<file path="config.mk">
export PLATFORM = asap7
export DESIGN_NAME = rowbias_server
export DESIGN_NICKNAME = d
export VERILOG_FILES = /design/src/rtl/rowbias_server.sv
export SDC_FILE = /design/constraint.sdc
export NUM_CORES = 1
export LEC_CHECK = 0
export ABC_AREA = 1
export BUFFER_PORTS_ARGS = -buffer_cell BUFx2_ASAP7_75t_R
export CAP_MARGIN = 5
export CORE_MARGIN = 2
export CORE_UTILIZATION = 58
export CORNER = BC
export CTS_CLUSTER_SIZE = 30
export DETAILED_ROUTE_END_ITERATION = 6
export PLACE_DENSITY = 0.77
export SLEW_MARGIN = 25
export SYNTH_ARGS = -nofsm -noshare
export SYNTH_HDL_FRONTEND = slang
export SYNTH_SLANG_ARGS = --single-unit
</file>
<file path="constraint.sdc">
# times in ps, capacitances in fF
create_clock -name clock -period 1035 [get_ports clock]
set_clock_uncertainty 20 [all_clocks]
set_input_delay 155.25 -clock clock [delete_from_list [all_inputs] [get_ports clock]]
set_output_delay 155.25 -clock clock [all_outputs]
set_load 0.5 [all_outputs]
</file>
<file path="src/rtl/rowbias_server.sv">
// Row-bias responder: serves one-hot bias values from a per-row permutation
// table and reshuffles it in place with an LFSR-driven Fisher-Yates pass.
`ifndef GRID_LEN
`define GRID_LEN 9
`endif

module rowbias_server #(
  parameter int          GRID_LEN  = `GRID_LEN,
  parameter logic [15:0] LFSR_SEED = 16'hACE1
) (
  input  logic                clock,
  input  logic                reset,
  input  logic                updaterowbias,
  input  logic [GRID_LEN:0]   rqindex,
  output logic [GRID_LEN-1:0] rowbias,
  output logic                rbvalid,
  output logic                ready,
  output logic                err
);

  localparam logic [15:0] SEED = (LFSR_SEED == 16'h0) ? 16'hACE1 : LFSR_SEED;
  localparam logic [15:0] TAPS = 16'hB400;
  localparam int          KW   = (GRID_LEN > 1) ? $clog2(GRID_LEN) : 1;
  localparam logic [GRID_LEN-1:0] ONE = GRID_LEN'(1);

  typedef enum logic {IDLE, SHUF} state_t;

  state_t              state_q, state_d;
  logic [15:0]         lfsr_q, lfsr_d;
  logic [KW-1:0]       k_q, k_d;
  logic [GRID_LEN-1:0] tbl_q [GRID_LEN];
  logic [GRID_LEN-1:0] tbl_d [GRID_LEN];
  logic [GRID_LEN-1:0] rowbias_q, rowbias_d;
  logic                rbvalid_q, rbvalid_d;
  logic                err_q, err_d;
  logic [KW-1:0]       sel;
  logic [KW-1:0]       j;
  logic [7:0]          jm;

  assign rowbias = rowbias_q;
  assign rbvalid = rbvalid_q;
  assign err     = err_q;
  assign ready   = (state_q == IDLE);

  always_comb begin
    sel = '0;
    for (int i = 0; i < GRID_LEN; i++) begin
      if (rqindex[i]) sel = KW'(i);
    end
    jm = lfsr_q[7:0] % (8'(k_q) + 8'd1);
    j  = KW'(jm);
  end

  always_comb begin
    tbl_d     = tbl_q;
    state_d   = state_q;
    k_d       = k_q;
    rowbias_d = rowbias_q;
    rbvalid_d = 1'b0;
    err_d     = err_q;
    lfsr_d    = {1'b0, lfsr_q[15:1]} ^ (lfsr_q[0] ? TAPS : 16'h0);
    unique case (state_q)
      IDLE: begin
        if (updaterowbias) begin
          if (!$onehot(rqindex)) begin
            rowbias_d = '0;
            err_d     = 1'b1;
          end else if (rqindex[GRID_LEN]) begin
            state_d = SHUF;
            k_d     = KW'(GRID_LEN - 1);
          end else begin
            rowbias_d = tbl_q[sel];
            rbvalid_d = 1'b1;
          end
        end
      end
      SHUF: begin
        // Requests are rejected here; the pass runs to completion regardless.
        if (updaterowbias) err_d = 1'b1;
        tbl_d[k_q] = tbl_q[j];
        tbl_d[j]   = tbl_q[k_q];
        k_d        = k_q - KW'(1);
        if (k_q == KW'(1)) state_d = IDLE;
      end
      default: state_d = IDLE;
    endcase
  end

  always_ff @(posedge clock or negedge reset) begin
    if (!reset) begin
      state_q   <= IDLE;
      lfsr_q    <= SEED;
      k_q       <= '0;
      rowbias_q <= '0;
      rbvalid_q <= 1'b0;
      err_q     <= 1'b0;
      for (int i = 0; i < GRID_LEN; i++) tbl_q[i] <= ONE << i;
    end else begin
      state_q   <= state_d;
      lfsr_q    <= lfsr_d;
      k_q       <= k_d;
      rowbias_q <= rowbias_d;
      rbvalid_q <= rbvalid_d;
      err_q     <= err_d;
      for (int i = 0; i < GRID_LEN; i++) tbl_q[i] <= tbl_d[i];
    end
  end

endmodule

</file>
<file path="asap7_excerpts/config.mk">
# Some lines of asap7/config.mk
# The design's config.mk overrides what is set with ?=.
export DONT_USE_CELLS          = *x1p*_ASAP7* *xp*_ASAP7*
export DONT_USE_CELLS          += SDF* ICG*
export PLACE_DENSITY ?= 0.60
export MIN_ROUTING_LAYER       ?= M2
export MIN_CLK_ROUTING_LAYER   ?= M4
export MAX_ROUTING_LAYER       ?= M7
</file>
<file path="asap7_excerpts/tech.lef">
# Some lines of asap7/lef/asap7_tech_1x_201209.lef
LAYER M1
  TYPE ROUTING ;
  DIRECTION VERTICAL ;
  PITCH 0.036 ;
  WIDTH 0.018 ;
END M1
LAYER M2
  TYPE ROUTING ;
  DIRECTION HORIZONTAL ;
  WIDTH 0.018 ;
  PITCH 0.045 0.036 ;
END M2
LAYER M3
  TYPE ROUTING ;
  DIRECTION VERTICAL ;
  PITCH 0.036 ;
  WIDTH 0.018 ;
END M3
LAYER M4
  TYPE ROUTING ;
  DIRECTION HORIZONTAL ;
  PITCH 0.048 ;
  WIDTH 0.024 ;
END M4
LAYER M5
  TYPE ROUTING ;
  DIRECTION VERTICAL ;
  PITCH 0.048 ;
  WIDTH 0.024 ;
END M5
LAYER M6
  TYPE ROUTING ;
  DIRECTION HORIZONTAL ;
  PITCH 0.064 ;
  WIDTH 0.032 ;
END M6
LAYER M7
  TYPE ROUTING ;
  DIRECTION VERTICAL ;
  PITCH 0.064 ;
  WIDTH 0.032 ;
  TYPE ROUTING ;
  DIRECTION VERTICAL ;
END M7
# Some lines of asap7/lef/asap7sc7p5t_28_R_1x_220121a.lef
SITE asap7sc7p5t
  CLASS CORE ;
  SIZE 0.054 BY 0.270 ;
END asap7sc7p5t
</file>
<file path="asap7_excerpts/setRC.tcl">
# Some lines of asap7/setRC.tcl
# kohm/um and fF/um, for estimates until the routed wires are extracted.
set_layer_rc -layer M2 -resistance 4.62311E-02 -capacitance 1.84542E-01
set_layer_rc -layer M3 -resistance 3.63251E-02 -capacitance 1.53955E-01
set_layer_rc -layer M4 -resistance 2.03083E-02 -capacitance 1.89434E-01
set_layer_rc -layer M5 -resistance 1.93005E-02 -capacitance 1.71593E-01
set_layer_rc -layer M6 -resistance 1.18619E-02 -capacitance 1.76146E-01
set_layer_rc -layer M7 -resistance 1.25311E-02 -capacitance 1.47030E-01
set_wire_rc -signal -resistance 3.23151E-02 -capacitance 1.73323E-01
set_wire_rc -clock -resistance 5.13971E-02 -capacitance 1.44549E-01
</file>
<file path="asap7_excerpts/cells.lib">
/* Excerpt of the cell library that the flow read, with its values unchanged. Cells: for some kinds
   of gate, the type with the most instances after synthesis (run 1). It also covers part of the
   worst setup path after synthesis (run 1). Delay tables are given for some arcs of that path, cut
   to the rows and columns near its slews and loads. Where several tables fit an arc's edges, the
   slowest sets its delay; tables that set no delay on this path are left out. Further tables are
   examples, with their first few index points only. Units and nominal conditions, the same in each
   file, are given once. Everything else is left out. */
/* asap7/lib/NLDM/asap7sc7p5t_AO_RVT_FF_nldm_211120.lib.gz */
library (asap7sc7p5t_AO_RVT_FF_nldm_211120) {
  delay_model : table_lookup;
  capacitive_load_unit (1,ff);
  leakage_power_unit : "1pW";
  time_unit : "1ps";
  voltage_unit : "1V";
  nom_temperature : 0;
  nom_voltage : 0.77;
  operating_conditions (PVT_0P77V_0C) {
    process : 1;
    temperature : 0;
    voltage : 0.77;
  }
  lu_table_template (delay_template_7x7_x1) {
    variable_1 : input_net_transition;
    variable_2 : total_output_net_capacitance;
  }
  cell (AOI21x1_ASAP7_75t_R) {
    area : 0.11664;
    pin (Y) {
      direction : output;
      function : "(!A1 * !B) + (!A2 * !B)";
      max_capacitance : 23.04;
      timing () {
        related_pin : "A2";
        timing_sense : negative_unate;
        timing_type : combinational;
        cell_rise (delay_template_7x7_x1) {
          index_1 ("10, 20, 40, 80");
          index_2 ("0.36, 0.72, 1.44");
          values ( \
            "7.76555, 8.77546, 10.6628", \
            "9.39493, 10.5845, 12.7651", \
            "11.7534, 13.1869, 15.8286", \
            "15.2158, 17.0023, 20.3459" \
          );
        }
      }
    }
    pin (A1) {
      direction : input;
      capacitance : 1.23979;
    }
    pin (A2) {
      direction : input;
      capacitance : 1.08977;
    }
    pin (B) {
      direction : input;
      capacitance : 1.24162;
    }
  }
}
/* asap7/lib/NLDM/asap7sc7p5t_INVBUF_RVT_FF_nldm_220122.lib.gz */
library (asap7sc7p5t_INVBUF_RVT_FF_nldm_211120) {
  lu_table_template (delay_template_7x7_x1) {
    variable_1 : input_net_transition;
    variable_2 : total_output_net_capacitance;
  }
  cell (BUFx3_ASAP7_75t_R) {
    area : 0.08748;
    pin (Y) {
      direction : output;
      function : "A";
      max_capacitance : 92.16;
      timing () {
        related_pin : "A";
        timing_sense : positive_unate;
        timing_type : combinational;
        cell_rise (delay_template_7x7_x1) {
          index_1 ("20, 40, 80, 160");
          index_2 ("2.88, 5.76, 11.52");
          values ( \
            "17.495, 20.3944, 25.6585", \
            "21.1285, 24.0605, 29.4169", \
            "25.8579, 28.8689, 34.2457", \
            "31.8028, 35.0564, 40.4207" \
          );
        }
      }
    }
    pin (A) {
      direction : input;
      capacitance : 0.693513;
    }
  }
  cell (INVx1_ASAP7_75t_R) {
    area : 0.04374;
    leakage_power () {
      value : 32.6162;
    }
    pin (Y) {
      direction : output;
      function : "!A";
      max_capacitance : 46.08;
      timing () {
        related_pin : "A";
        timing_sense : negative_unate;
        timing_type : combinational;
        cell_rise (delay_template_7x7_x1) {
          index_1 ("10, 20, 40");
          index_2 ("0.72, 1.44, 2.88");
          values ( \
            "6.61307, 8.77241, 12.5882", \
            "8.68634, 11.5546, 16.0743", \
            "11.5826, 15.3862, 21.4407" \
          );
        }
      }
    }
    pin (A) {
      direction : input;
      capacitance : 0.683716;
    }
  }
}
/* asap7/lib/NLDM/asap7sc7p5t_OA_RVT_FF_nldm_211120.lib.gz */
library (asap7sc7p5t_OA_RVT_FF_nldm_211120) {
  lu_table_template (delay_template_7x7_x1) {
    variable_1 : input_net_transition;
    variable_2 : total_output_net_capacitance;
  }
  power_lut_template (power_template_7x7_x1) {
    variable_1 : input_transition_time;
    variable_2 : total_output_net_capacitance;
  }
  cell (OAI21x1_ASAP7_75t_R) {
    area : 0.11664;
    leakage_power () {
      value : 91.5746;
    }
    pin (Y) {
      direction : output;
      function : "(!A1 * !A2) + (!B)";
      max_capacitance : 46.08;
      timing () {
        related_pin : "B";
        timing_sense : negative_unate;
        timing_type : combinational;
        when : "(!A1 * A2)";
        cell_rise (delay_template_7x7_x1) {
          index_1 ("5, 10");
          index_2 ("0.72, 1.44");
          values ( \
            "4.5153, 5.54415", \
            "5.77036, 7.0775" \
          );
        }
      }
      internal_power () {
        related_pin : "B";
        when : "(!A1 * A2)";
        rise_power (power_template_7x7_x1) {
          index_1 ("5, 10");
          index_2 ("0.72, 1.44, 2.88");
          values ( \
            "0.448331, 0.457, 0.469057", \
            "0.437945, 0.443176, 0.454229" \
          );
        }
      }
    }
    pin (A1) {
      direction : input;
      capacitance : 1.23921;
    }
    pin (A2) {
      direction : input;
      capacitance : 1.07892;
    }
    pin (B) {
      direction : input;
      capacitance : 1.37889;
    }
  }
}
/* asap7/lib/NLDM/asap7sc7p5t_SIMPLE_RVT_FF_nldm_211120.lib.gz */
library (asap7sc7p5t_SIMPLE_RVT_FF_nldm_250407) {
  lu_table_template (delay_template_7x7) {
    variable_1 : input_net_transition;
    variable_2 : total_output_net_capacitance;
  }
  power_lut_template (power_template_7x7) {
    variable_1 : input_transition_time;
    variable_2 : total_output_net_capacitance;
  }
  cell (NAND2x2_ASAP7_75t_R) {
    area : 0.1458;
    pin (Y) {
      direction : output;
      function : "(!A) + (!B)";
      max_capacitance : 92.16;
      timing () {
        related_pin : "A";
        timing_sense : negative_unate;
        timing_type : combinational;
        cell_rise (delay_template_7x7) {
          index_1 ("20, 40");
          index_2 ("1.44, 2.88");
          values ( \
            "12.2252, 14.6549", \
            "16.3774, 19.5022" \
          );
        }
      }
    }
    pin (A) {
      direction : input;
      capacitance : 2.09909;
    }
    pin (B) {
      direction : input;
      capacitance : 2.22176;
    }
  }
  cell (NOR2x1_ASAP7_75t_R) {
    area : 0.08748;
    cell_leakage_power : 45.8729;
    leakage_power () {
      value : 45.8729;
    }
    pin (Y) {
      direction : output;
      function : "(!A * !B)";
      max_capacitance : 46.08;
      internal_power () {
        related_pin : "B";
        rise_power (power_template_7x7) {
          index_1 ("5, 10");
          index_2 ("0.72, 1.44");
          values ( \
            "0.582777, 0.596245", \
            "0.567803, 0.578972" \
          );
        }
      }
    }
    pin (A) {
      direction : input;
      capacitance : 1.08944;
    }
    pin (B) {
      direction : input;
      capacitance : 1.10419;
    }
  }
  cell (NOR2x2_ASAP7_75t_R) {
    area : 0.1458;
    pin (Y) {
      direction : output;
      function : "(!A * !B)";
      max_capacitance : 92.16;
      timing () {
        related_pin : "B";
        timing_sense : negative_unate;
        timing_type : combinational;
        cell_rise (delay_template_7x7) {
          index_1 ("20, 40");
          index_2 ("2.88, 5.76, 11.52");
          values ( \
            "12.0381, 16.54, 24.08", \
            "15.2468, 21.14, 30.3126" \
          );
        }
      }
    }
    pin (A) {
      direction : input;
      capacitance : 2.10831;
    }
    pin (B) {
      direction : input;
      capacitance : 2.22658;
    }
  }
}
</file>
== Use of the excerpt's cells after synthesis (run 1) ==
Instances and area
  NOR2x1: number 244, area 21.345 µm²
  INVx1: number 182, area 7.961 µm²
  OAI21x1: number 165, area 19.246 µm²
  AOI21x1: number 148, area 17.263 µm²
  NAND2x2: number 16, area 2.333 µm²
  BUFx3: number 8, area 0.700 µm²
  NOR2x2: number 6, area 0.875 µm²
  types not in the excerpt (32): number 657, area 101.550 µm²
  total: number 1426, area 171.271 µm²

== Slew, load and delay along the worst setup path after synthesis (run 1) ==
No wires, ideal clock.
Start of the path
  path type: reg-to-reg
  launch clock arrival: 0.0 ps
Arc by arc
  DFFASRHQNx1: pins CLK -> QN, transitions rise -> fall, slew at the input 0.0 ps, fanout 2, load 3.55 fF, cell delay 47.5 ps
  BUFx6f: pins A -> Y, transitions fall -> fall, slew at the input 30.0 ps, fanout 10, load 8.75 fF, cell delay 21.8 ps
  XOR2x2: pins B -> Y, transitions fall -> fall, slew at the input 11.6 ps, fanout 9, load 12.58 fF, cell delay 35.8 ps
  NAND2x2: pins A -> Y, transitions fall -> rise, slew at the input 35.2 ps, fanout 2, load 2.17 fF, cell delay 16.9 ps
  NAND2x1: pins B -> Y, transitions rise -> fall, slew at the input 18.1 ps, fanout 1, load 1.08 fF, cell delay 8.4 ps
  OAI21x1: pins A2 -> Y, transitions fall -> rise, slew at the input 10.8 ps, fanout 3, load 4.30 fF, cell delay 18.2 ps
  FAx1: pins B -> CON, transitions rise -> fall, slew at the input 36.5 ps, fanout 2, load 1.92 fF, cell delay 26.0 ps
  INVx1: pins A -> Y, transitions fall -> rise, slew at the input 32.6 ps, fanout 1, load 1.38 fF, cell delay 13.7 ps
  OAI21x1: pins B -> Y, transitions rise -> fall, slew at the input 16.5 ps, fanout 5, load 6.44 fF, cell delay 21.5 ps
  NAND3x1: pins A -> Y, transitions fall -> rise, slew at the input 34.1 ps, fanout 2, load 2.17 fF, cell delay 19.6 ps
  NAND2x1: pins B -> Y, transitions rise -> fall, slew at the input 35.2 ps, fanout 3, load 3.76 fF, cell delay 18.8 ps
  AOI21x1: pins A2 -> Y, transitions fall -> rise, slew at the input 25.4 ps, fanout 1, load 1.08 fF, cell delay 12.4 ps
  (+27 left out)
  INVx1: pins A -> Y, transitions rise -> fall, slew at the input 10.1 ps, fanout 1, load 1.38 fF, cell delay 7.8 ps
  OAI21x1: pins B -> Y, transitions fall -> rise, slew at the input 9.4 ps, fanout 1, load 1.09 fF, cell delay 6.3 ps
  AOI21x1: pins A2 -> Y, transitions rise -> fall, slew at the input 15.8 ps, fanout 1, load 1.08 fF, cell delay 8.5 ps
  OAI21x1: pins A2 -> Y, transitions fall -> rise, slew at the input 13.3 ps, fanout 6, load 8.76 fF, cell delay 30.2 ps
  NOR2x2: pins B -> Y, transitions rise -> fall, slew at the input 55.9 ps, fanout 10, load 11.43 fF, cell delay 32.0 ps
  NOR2x2: pins B -> Y, transitions fall -> rise, slew at the input 39.9 ps, fanout 10, load 11.42 fF, cell delay 30.1 ps
  BUFx3: pins A -> Y, transitions rise -> rise, slew at the input 42.2 ps, fanout 10, load 10.79 fF, cell delay 29.0 ps
  NAND2x1: pins B -> Y, transitions rise -> fall, slew at the input 25.1 ps, fanout 1, load 0.61 fF, cell delay 7.5 ps
  AO21x1: pins A1 -> Y, transitions fall -> fall, slew at the input 9.7 ps, fanout 1, load 1.24 fF, cell delay 17.2 ps
  AOI21x1: pins A1 -> Y, transitions fall -> rise, slew at the input 9.8 ps, fanout 8, load 9.91 fF, cell delay 31.9 ps
  OAI21x1: pins A1 -> Y, transitions rise -> fall, slew at the input 62.1 ps, fanout 1, load 1.09 fF, cell delay 11.3 ps
  AOI21x1: pins A2 -> Y, transitions fall -> rise, slew at the input 20.7 ps, fanout 1, load 0.62 fF, cell delay 10.4 ps
End of the path
  data arrival time: 999.8 ps
  required time: 999.9 ps
  slack: 0.1 ps

==> results.md, run 1 <==
- Setup slack at placement: -29.6 ps
- Final nets: 1584
- Nature of the critical path startpoint: register
- Worst hold path class: reg -> reg
- Asr flop ratio synth: 1.00
- Clk sinks: 113
- RSZ-0062 raised after global routing: no
- Total grt overflow: 0
- Library cells used by synthesis: 39
- Fin crit share: 0.960
- Setup TNS: 0 ps
- Syn Inst Count: 1426
- Outcome: completed
- Most frequent cells after synthesis: NOR2x1, INVx1, OAI21x1
- I/O pin count: 25
- Full die area: 449 sq um
- Total routed wirelength: 4320 microns
- CTS tree: done
- Global-route wire length before repair: 6620 microns
- Mapped Area: about 170 sq um
- Register area share after synthesis: 0.250
- Yosys reg bits: 113
- Highest-delay cell along the critical path: DFFASRHQNx1
- Hold Fails Final Rpt: 0
- Worst-skew pair later-pin latency: between 60 and 70 ps
- Initial Util: 0.588
- CP required: about 1100 ps
- CP Launch Point: k_q[1]
- Worst reg-to-reg path cell count: 50
- Area delta synth->final: 9.08%
- Most numerous cell in the Yosys netlist: NOR2x1
- Crit path DAT: 1022 ps
- Ranking of synthesized cells by area: DFFASRHQNx1, NOR2x1, OAI21x1, AOI21x1, NAND2x1
- Worst setup path end: tbl_q[50]
- Synth warn: 1
- Fmax achieved: roughly 1 GHz
- R2R Setup Slk: 41 ps
- Final Slew Violations: 0
- Final instance area: 187 sq um
- DR iter-0 viols: roughly 330
- Synth area leader: DFFASRHQNx1
- RR Endpoint: tbl_q[50]
- Final worst setup slack: roughly 41 ps
- Vias in the first global route: roughly 12k
- WL/cell: 2.54 microns
- Cell Rows: 63
- Max Cap Violations: 0
- Synth top area share: 0.250
- Max H-tree Level: 4
- Pre-antenna DRT Iters: 4
- CTS buffer count: 17
- Drc violations: 0
- Largest net degree at the start of global routing: 89
- Crit Reg-Reg Startpoint: k_q[1]
- Fill cells: 1560
- Critical path class: reg -> reg
- Port bufs: 24
- Synthesized area per cell: approximately 0.12 sq um
- CTS hold repair buffers: 0
- Gp weighted congestion: between 0.6 and 0.7
- Main synth FF type: DFFASRHQNx1
- Worst-Margin Slew: 214 ps
- Clock-pin transition on the worst setup and hold timing paths: 12 ps
- Antenna cells: 0
- Clock Path Buffers: 2
- Minimum clock period: 994 ps
- GRT Total Usage: 0.115
- Root buf cell: BUFx4
- Die Ht: 21.2 microns
- Share of cells above drive strength 1: 0.170
- Detailed-placement wirelength estimate: roughly 3000 microns
- Placed inst area: 177 sq um
- Critical path depth in cells: 50
- Core Area: approximately 290 sq um
- CP top delay family: simple AND/OR/NAND/NOR gates
- Die width: 21.2 microns
- Critical path peak fanout: 20
- Buf/Inv on CP: 9
- ANT nets after route: 0
- Crit end category: register
- DR vias: around 13k
- Vias per inst: 7.90
- Rel. slew slack: 0.330
- Largest stage delay on the critical path: roughly 55 ps
- Final setup vio count: 0
[per-stage QoR]
stage | instances | utilization | hold WS (ps)
finish | 1704 | 0.642 | 9.14
CTS | 1684 | 0.633 | 9.61
floorplan | 1538 | - | 10.8
global route | 1704 | 0.642 | 9.75
global placement | 1641 | 0.609 | 11.1
detailed placement | 1641 | 0.609 | 11.4
[flip-flops by register name (all words and copies together) (netlist names)]
name / count
lfsr_q: 16
rowbias: 9
err: 1
state_q: 1
k_q: 4
rbvalid: 1
tbl_q: 81
[cell families (layout without fill, tap and decap cells)]
logic type,count (synthesis),in the layout,share of synthesized area
compound gates,508,508,0.337
xor+xnor,31,31,0.0290
fa+ha+maj,6,6,0.00715
buf+inv,271,311,0.0910
flops,113,113,0.250
other cells,1,113,0.000255
simple gates,496,496,0.285
[layout make-up]
type | instances | area, sq um | share of cell area
Inverter | 195 | 8.85 | 0.0474
Tap cell | 126 | 3.67 | 0.0197
Clock buffer | 27 | 5.26 | 0.0282
Tie cell | 113 | 4.94 | 0.0265
Clock inverter | 5 | 0.408 | 0.00219
Multi-Input combinational cell | 1041 | 114 | 0.608
Timing Repair Buffer | 84 | 7.28 | 0.0389
Sequential cell | 113 | 42.8 | 0.229
[worst min-delay path by stage]
stage	start	cells past startpoint	slack, ps	end
2_1_floorplan	lfsr_q[12]	1	11	lfsr_q[11]
3_3_place_gp	lfsr_q[9]	1	11	lfsr_q[8]
3_5_place_dp	lfsr_q[9]	1	11	lfsr_q[8]
4_1_cts	lfsr_q[12]	1	10	lfsr_q[11]
5_1_grt	lfsr_q[12]	1	10	lfsr_q[11]
6_report	lfsr_q[10]	1	9	lfsr_q[9]
[per-layer routing]
layer	track usage	routed length [microns]	vias to the layer above
M7	0	0	-
M1	-	-	4848
M3	0.226	2070	1248
M4	0.0362	726	78
M5	0.0138	59	2
M2	0.279	1460	7292
M6	0.00243	9	0
[cells in the final DEF (no fill, tap or decap), drive strengths merged, types with 3 or more instances in the layout]
master	count
NOR2	250
INV	200
OAI21	165
AOI21	148
NAND2	134
DFFASRHQN	113
TIEHI	113
BUF	111
AO21	106
AND2	49
NAND3	45
XOR2	28
AO22	28
AO221	27
OA21	20
NOR3	8
AND3	6
AOI221	6
FA	6
AOI22	4
XNOR2	3
[what timing repair did]
action                     CTS  global route
pin swaps                    3             7
gates resized for setup      5            15
setup endpoints to repair   72            81
setup buffers               11            20
hold endpoints to repair     0             0
Power of run 1 is not shown: default switching activity piles up to over one toggle a cycle in this logic, so the estimate is an artifact.
==> run 2: changes to the inputs <==
--- a/config.mk
+++ b/config.mk
@@ -5,7 +5,6 @@
 export SDC_FILE = /design/constraint.sdc
 export NUM_CORES = 1
 export LEC_CHECK = 0
-export ABC_AREA = 1
 export BUFFER_PORTS_ARGS = -buffer_cell BUFx2_ASAP7_75t_R
 export CAP_MARGIN = 5
 export CORE_MARGIN = 2
@@ -14,6 +13,7 @@
 export CTS_CLUSTER_SIZE = 30
 export DETAILED_ROUTE_END_ITERATION = 6
 export PLACE_DENSITY = 0.77
+export SETUP_SLACK_MARGIN = 15.0
 export SLEW_MARGIN = 25
 export SYNTH_ARGS = -nofsm -noshare
 export SYNTH_HDL_FRONTEND = slang
==> run 2 against run 1 <==
  * Sequential share of layout area decreased by 1.1 points
  * Core utilization is 0.98 points lower
  * Register-to-register slack got worse by 8 ps
  * Non-clock buffer count rose by 4
  * Die area grew 5.9%
  * Via count grew 12%
  * Count of clock-buffer cells in the layout is 2 lower
  * Global-route usage increased by 0.65 points
  * Fmax is 0.78% lower
==> results.md, run 2 <==
- Hold Path End: lfsr_q[14]
- Core Area: 311 sq um (+6.8%)
- DR vias: 15.1k (+12%)
- Fmax achieved: 0.999 GHz (-0.78%)
- Total grt overflow: 0 (unchanged)
- Vias in the first global route: 12.8k (+8.3%)
- DR iter-0 viols: 506 (+54%)
- Cell Rows: 65 (+3.2%)
- Setup TNS: 0 ps (unchanged)
- Fin crit share: 0.967 (+0.00757)
- Most frequent CP cell: OA31x2
- Synth warn: 1 (unchanged)
- Max H-tree Level: 4 (unchanged)
- Area delta synth->final: 6.91%
- R2R Setup Slk: 34 ps (-8 ps)
- Critical path class: reg -> reg
- Synth area leader: DFFASRHQNx1
- Share of cells above drive strength 1: 0.350 (+0.180)
- Drc violations: 0 (unchanged)
- Worst hold stages: 1 (unchanged)
- WL/cell: 3.08 microns (+22%)
- Worst reg-to-reg path cell count: 37 (-26%)
- Most frequent cells in the layout: AO21x1, DFFASRHQNx1, TIEHIx1
- ANT nets after route: 0 (unchanged)
- Minimum clock period: 1001 ps (+7.83 ps)
- M3 WL: 2530 microns (+22%)
- Crit path DAT: 1028 ps (+7 ps)
- Final instance area: 196 sq um (+5.1%)
- Die Ht: 21.8 microns (+2.9%)
- Max reg flops: 81 (unchanged)
- Non-Filler Instances: 1624 (-4.7%)
- Port bufs: 24 (unchanged)
- Syn Inst Count: 1389 (-2.6%)
- Buf/Inv on CP: 3 (-6)
- Ranking of synthesized cells by area: DFFASRHQNx1, AO31x2, AO21x1, AOI22x1, AOI21x1
- Max Cap Violations: 0 (unchanged)
- Full die area: 475 sq um (+5.9%)
- Final nets: 1501 (-5.2%)
- Antenna cells: 0 (unchanged)
- CP required: 1062 ps (about the same)
- Asr flop ratio synth: 1.00 (unchanged)
- Largest stage delay on the critical path: 43 ps (-12 ps)
- CP top delay family: compound AO/OA/AOI/OAI gates
- Clock Path Buffers: 2 (unchanged)
- Register area share after synthesis: 0.233 (-0.0169)
- GRT Total Usage: 0.121 (+0.00654)
- Worst-Margin Slew: 212 ps (-2.73 ps)
- Final Slew Violations: 0 (unchanged)
- Hold Fails Final Rpt: 0 (unchanged)
- Mapped Area: 184 sq um (+7.3%)
- DR WL M4: 832 microns (+15%)
- Outcome: completed
- Highest-delay cell along the critical path: DFFASRHQNx1
- Crit end category: register
- RSZ-0062 raised after global routing: no
- Placed inst area: 186 sq um (+4.6%)
- Root buf cell: BUFx4
- Rel. slew slack: 0.339 (+0.00855)
- Synthesized area per cell: 0.132 sq um (+10%)
- Gp weighted congestion: 0.617 (-1.1%)
- Worst hold path class: reg -> reg
- Placed cells: 1555 (-5.2%)
- Most numerous cell in the Yosys netlist: AO21x1
- Library cells used by synthesis: 50 (+28%)
- Die width: 21.8 microns (+2.9%)
- Vias per inst: 9.29 (+18%)
- Yosys reg bits: 113 (unchanged)
- Synth top area share: 0.233 (-0.0169)
- Main synth FF type: DFFASRHQNx1
- RR Endpoint: tbl_q[49]
- I/O pin count: 25 (unchanged)
- Nature of the critical path startpoint: register
- DRT M2 WL: 1530 microns (+5.2%)
- Largest reg by FF count: tbl_q
- Clock-pin transition on the worst setup and hold timing paths: 11 ps (-2 ps)
- Detailed-placement wirelength estimate: 3360 microns (+11%)
- Pre-antenna DRT Iters: 6 (+2)
- Clk sinks: 113 (unchanged)
- Most frequent cells after synthesis: AO21x1, DFFASRHQNx1, INVx1
- CTS tree: done
- CTS buffer count: 17 (unchanged)
- Worst-skew pair later-pin latency: 64 ps (about the same)
- Global-route wire length before repair: 7310 microns (+10%)
- Largest net degree at the start of global routing: 75 (-16%)
- Commonest non-fill, non-tap cell in the layout: AO21x1
- Hold WS: 10.4 ps (+1.26 ps)
- Critical path peak fanout: 16 (-20%)
- Total routed wirelength: 5010 microns (+16%)
- Final setup vio count: 0 (unchanged)
- HP Start: lfsr_q[15]
- Initial Util: 0.591 (+0.00279)
- Crit Reg-Reg Startpoint: k_q[1]
## run 2: changes by cell type after synthesis, moves of 51 or more
cell | before | now
OR3x1 | 1 | 52
INVx1 | 182 | 105
NOR2x1 | 244 | 51
OAI21x1 | 165 | 28
OA211x2 | 1 | 55
AOI21x1 | 148 | 74
AO31x2 | 0 | 67
AOI22x1 | 4 | 67
## run 2: cell type report
class	count	area, sq um
Multi-Input combinational cell	1043	126
Timing Repair Buffer	88	8.76
Clock inverter	6	0.481
Tap cell	130	3.79
Tie cell	113	4.94
Inverter	106	4.69
Fill cell	1571	114
Sequential cell	113	42.8
Clock buffer	25	5.00
## run 2: worst register-to-register path, delay by kind of cell (launching register included)
kind            cells  stage delay [ps]
compound gates     20              513
simple gates        7              160
xor+xnor            4              123
fa+ha+maj           3               87
flops               1               43
buf+inv             3               40
## run 2: how the worst max path moves through the flow
stage | from | end | slack (ps) | depth (start not counted)
floorplan | k_q[0] | tbl_q[7] | 6 | 48
global placement | k_q[3] | tbl_q[12] | -22 | 38
detailed placement | k_q[1] | tbl_q[12] | -35 | 38
CTS | k_q[1] | tbl_q[55] | 18 | 37
global route | k_q[3] | tbl_q[49] | 18 | 37
finish | k_q[1] | tbl_q[49] | 34 | 37
## run 2: cells by family after synthesis
| kind of cell | Yosys count | share of synthesized area |
|---|---|---|
| AO/OA/AOI/OAI | 609 | 0.443 |
| XOR/XNOR | 32 | 0.0280 |
| adder cells (fa/ha/maj) | 9 | 0.00881 |
| buffers and inverters | 241 | 0.0913 |
| flip-flops | 113 | 0.233 |
| other | 1 | 0.000238 |
| AND/OR/NAND/NOR | 384 | 0.195 |
## run 2: per-layer routing
layer | vias to the layer above | share of wire | GRT usage
M2 | 8278 | 0.31 | 0.273
M7 | - | 0 | 0
M5 | 8 | 0.021 | 0.0180
M1 | 5176 | - | -
M4 | 138 | 0.17 | 0.0370
M6 | 0 | 0.0016 | 0
M3 | 1485 | 0.51 | 0.257
## run 2: stage by stage
step / setup slack, ps / util
3_5_place_dp: -34.9 / 0.597
6_report: 33.7 / 0.632
3_3_place_gp: -22.0 / 0.597
2_1_floorplan: 5.70 / -
4_1_cts: 17.7 / 0.621
5_1_grt: 17.7 / 0.632
## run 2: what timing repair did
| item | in CTS | in global routing |
|---|---|---|
| hold buffers | 0 | 0 |
| cloned | 1 | 8 |
| pin swaps | 4 | 11 |
| setup endpoints to repair | 81 | 81 |
| gates resized for setup | 24 | 15 |
| setup buffers | 13 | 14 |
| hold endpoints to repair | 0 | 0 |
Power of run 2 is left out for the same reason.
==> run 3: changes to the inputs <==
--- a/config.mk
+++ b/config.mk
@@ -10,6 +10,7 @@
 export CORE_MARGIN = 2
 export CORE_UTILIZATION = 58
 export CORNER = BC
+export CTS_BUF_LIST = BUFx16f_ASAP7_75t_R
 export CTS_CLUSTER_SIZE = 30
 export DETAILED_ROUTE_END_ITERATION = 6
 export PLACE_DENSITY = 0.77
==> run 3 against run 2 <==
  * Final area rose by 0.62%
  * Critical path type unchanged
  * Register-to-register slack improved by 2 ps
  * Final cell count rose by 0.18%
  * Worst setup slack better by 2.4 ps
  * Core utilization up 0.39 points
==> results.md, run 3 (synthesis results as in run 2) <==
- Outcome: completed
- Initial Util: 0.591 (unchanged)
- CTS tree: done
- Critical path class: reg -> reg
- Vias per inst: 9.35 (+0.62%)
- Root buf cell: BUFx16f
- Footprint of the multi-input gates: 126 sq um (about the same)
- DR WL M4: 835 microns (+0.36%)
- Largest reg by FF count: tbl_q
- Non-Filler Instances: 1627 (+0.18%)
- Final setup vio count: 0 (unchanged)
- Detailed-placement wirelength estimate: 3360 microns (unchanged)
- Clk sinks: 113 (unchanged)
- Vias in the first global route: 12.8k (+0.58%)
- Crit path DAT: 1009 ps (-19 ps)
- Full die area: 475 sq um (unchanged)
- Gp weighted congestion: 0.617 (unchanged)
- Hold Fails Final Rpt: 0 (unchanged)
- Commonest non-fill, non-tap cell in the layout: AO21x1
- Max reg flops: 81 (unchanged)
- Drc violations: 0 (unchanged)
- DRT M2 WL: 1550 microns (+1.2%)
- Max Cap Violations: 0 (unchanged)
- Critical path peak fanout: 17 (+1)
- Cell Rows: 65 (unchanged)
- Fin crit share: 0.965 (-0.00232)
- Pre-antenna DRT Iters: 6 (unchanged)
- Worst-Margin Slew: 213 ps (+1.41 ps)
- Fill cells: 1563 (-0.51%)
- CP required: 1045 ps (-17 ps)
- GRT Total Usage: 0.121 (about the same)
- Final Slew Violations: 0 (unchanged)
- Port bufs: 24 (unchanged)
- ANT nets after route: 0 (unchanged)
- Fmax achieved: 1.00 GHz (+0.24%)
- Clock Path Buffers: 2 (unchanged)
- Most frequent CP cell: OA31x2
- Buf/Inv on CP: 3 (unchanged)
- Highest-delay cell along the critical path: DFFASRHQNx1
- RSZ-0062 raised after global routing: no
- Worst-skew pair later-pin latency: 48 ps (-16 ps)
- DR vias: 15.2k (+0.80%)
- Crit end category: register
- Core Area: 311 sq um (unchanged)
- Worst hold path class: reg -> reg
- Largest net degree at the start of global routing: 75 (unchanged)
- CTS hold repair buffers: 0 (unchanged)
- Placed cells: 1555 (unchanged)
- Antenna cells: 0 (unchanged)
- Rel. slew slack: 0.334 (-0.00439)
- CTS buffer count: 17 (unchanged)
- DR iter-0 viols: 471 (-6.9%)
- Die width: 21.8 microns (unchanged)
- Most frequent cells in the layout: AO21x1, DFFASRHQNx1, TIEHIx1
- M3 WL: 2540 microns (+0.20%)
- I/O pin count: 25 (unchanged)
- Largest stage delay on the critical path: 44 ps (about the same)
- Nature of the critical path startpoint: register
- WL/cell: 3.09 microns (+0.25%)
- Global-route wire length before repair: 7320 microns (+0.14%)
- Minimum clock period: 999 ps (-2.41 ps)
- Final nets: 1504 (+0.20%)
- Register Area: 42.8 sq um (unchanged)
- CP top delay family: compound AO/OA/AOI/OAI gates
- Clock-pin transition on the worst setup and hold timing paths: 8 ps (-2 ps)
- Share of cells above drive strength 1: 0.351 (+0.000634)
- Area delta synth->final: 7.57%
- Total grt overflow: 0 (unchanged)
- Max H-tree Level: 4 (unchanged)
- Die Ht: 21.8 microns (unchanged)
- Total routed wirelength: 5030 microns (+0.44%)
[run 3: what timing repair did]
item / CTS / global route
setup endpoints to repair: 81 / 81
gates cloned: 1 / 9
pin swaps: 2 / 12
resized for setup: 23 / 17
setup buffers: 10 / 19
endpoints found under the hold margin: 0 / 0
[run 3: per-layer routing]
| layer | vias up | global-route usage | part of all wire |
|---|---|---|---|
| M7 | - | 0.000588 | 0.00099 |
| M6 | 4 | 0.00103 | 0.0012 |
| M5 | 6 | 0.0201 | 0.018 |
| M4 | 120 | 0.0352 | 0.17 |
| M3 | 1526 | 0.255 | 0.50 |
| M2 | 8365 | 0.275 | 0.31 |
| M1 | 5185 | - | - |
[run 3: area by class of cell]
class | count | area share
clock buffers | 17 | 0.0276
flip-flops and latches | 113 | 0.217
multi-input cells | 1044 | 0.637
clock inverters | 14 | 0.00480
inverters | 106 | 0.0238
repair buffers | 90 | 0.0454
well taps | 130 | 0.0192
tie cells | 113 | 0.0250
[run 3: final timing paths]
path,start,depth (start not counted),end,slack [ps]
setup reg to reg,k_q[0],36,tbl_q[55],36
min in group asynchronous,reset,1,tbl_q[79],84
max in group asynchronous,reset,3,tbl_q[40],812
setup / recovery,k_q[0],36,tbl_q[55],36
hold reg to reg,lfsr_q[15],1,lfsr_q[14],10
hold / removal,lfsr_q[15],1,lfsr_q[14],10
[run 3: through the flow]
| stage | util | setup slack, ps | TNS (ps) | cell area [sq um] | hold WS [ps] |
|---|---|---|---|---|---|
| finish | 0.636 | 36.1 | 0 | 198 | 9.80 |
| global route | 0.636 | 16.8 | 0 | 198 | 11.3 |
| CTS | 0.624 | 15.5 | 0 | 194 | 8.91 |
| detailed placement | 0.597 | -34.9 | -2465 | 186 | 11.6 |
| global placement | 0.597 | -22.0 | -1256 | 186 | 10.9 |
| floorplan | - | 5.70 | 0 | 190 | 10.8 |
Power of run 3 is left out for the same reason.
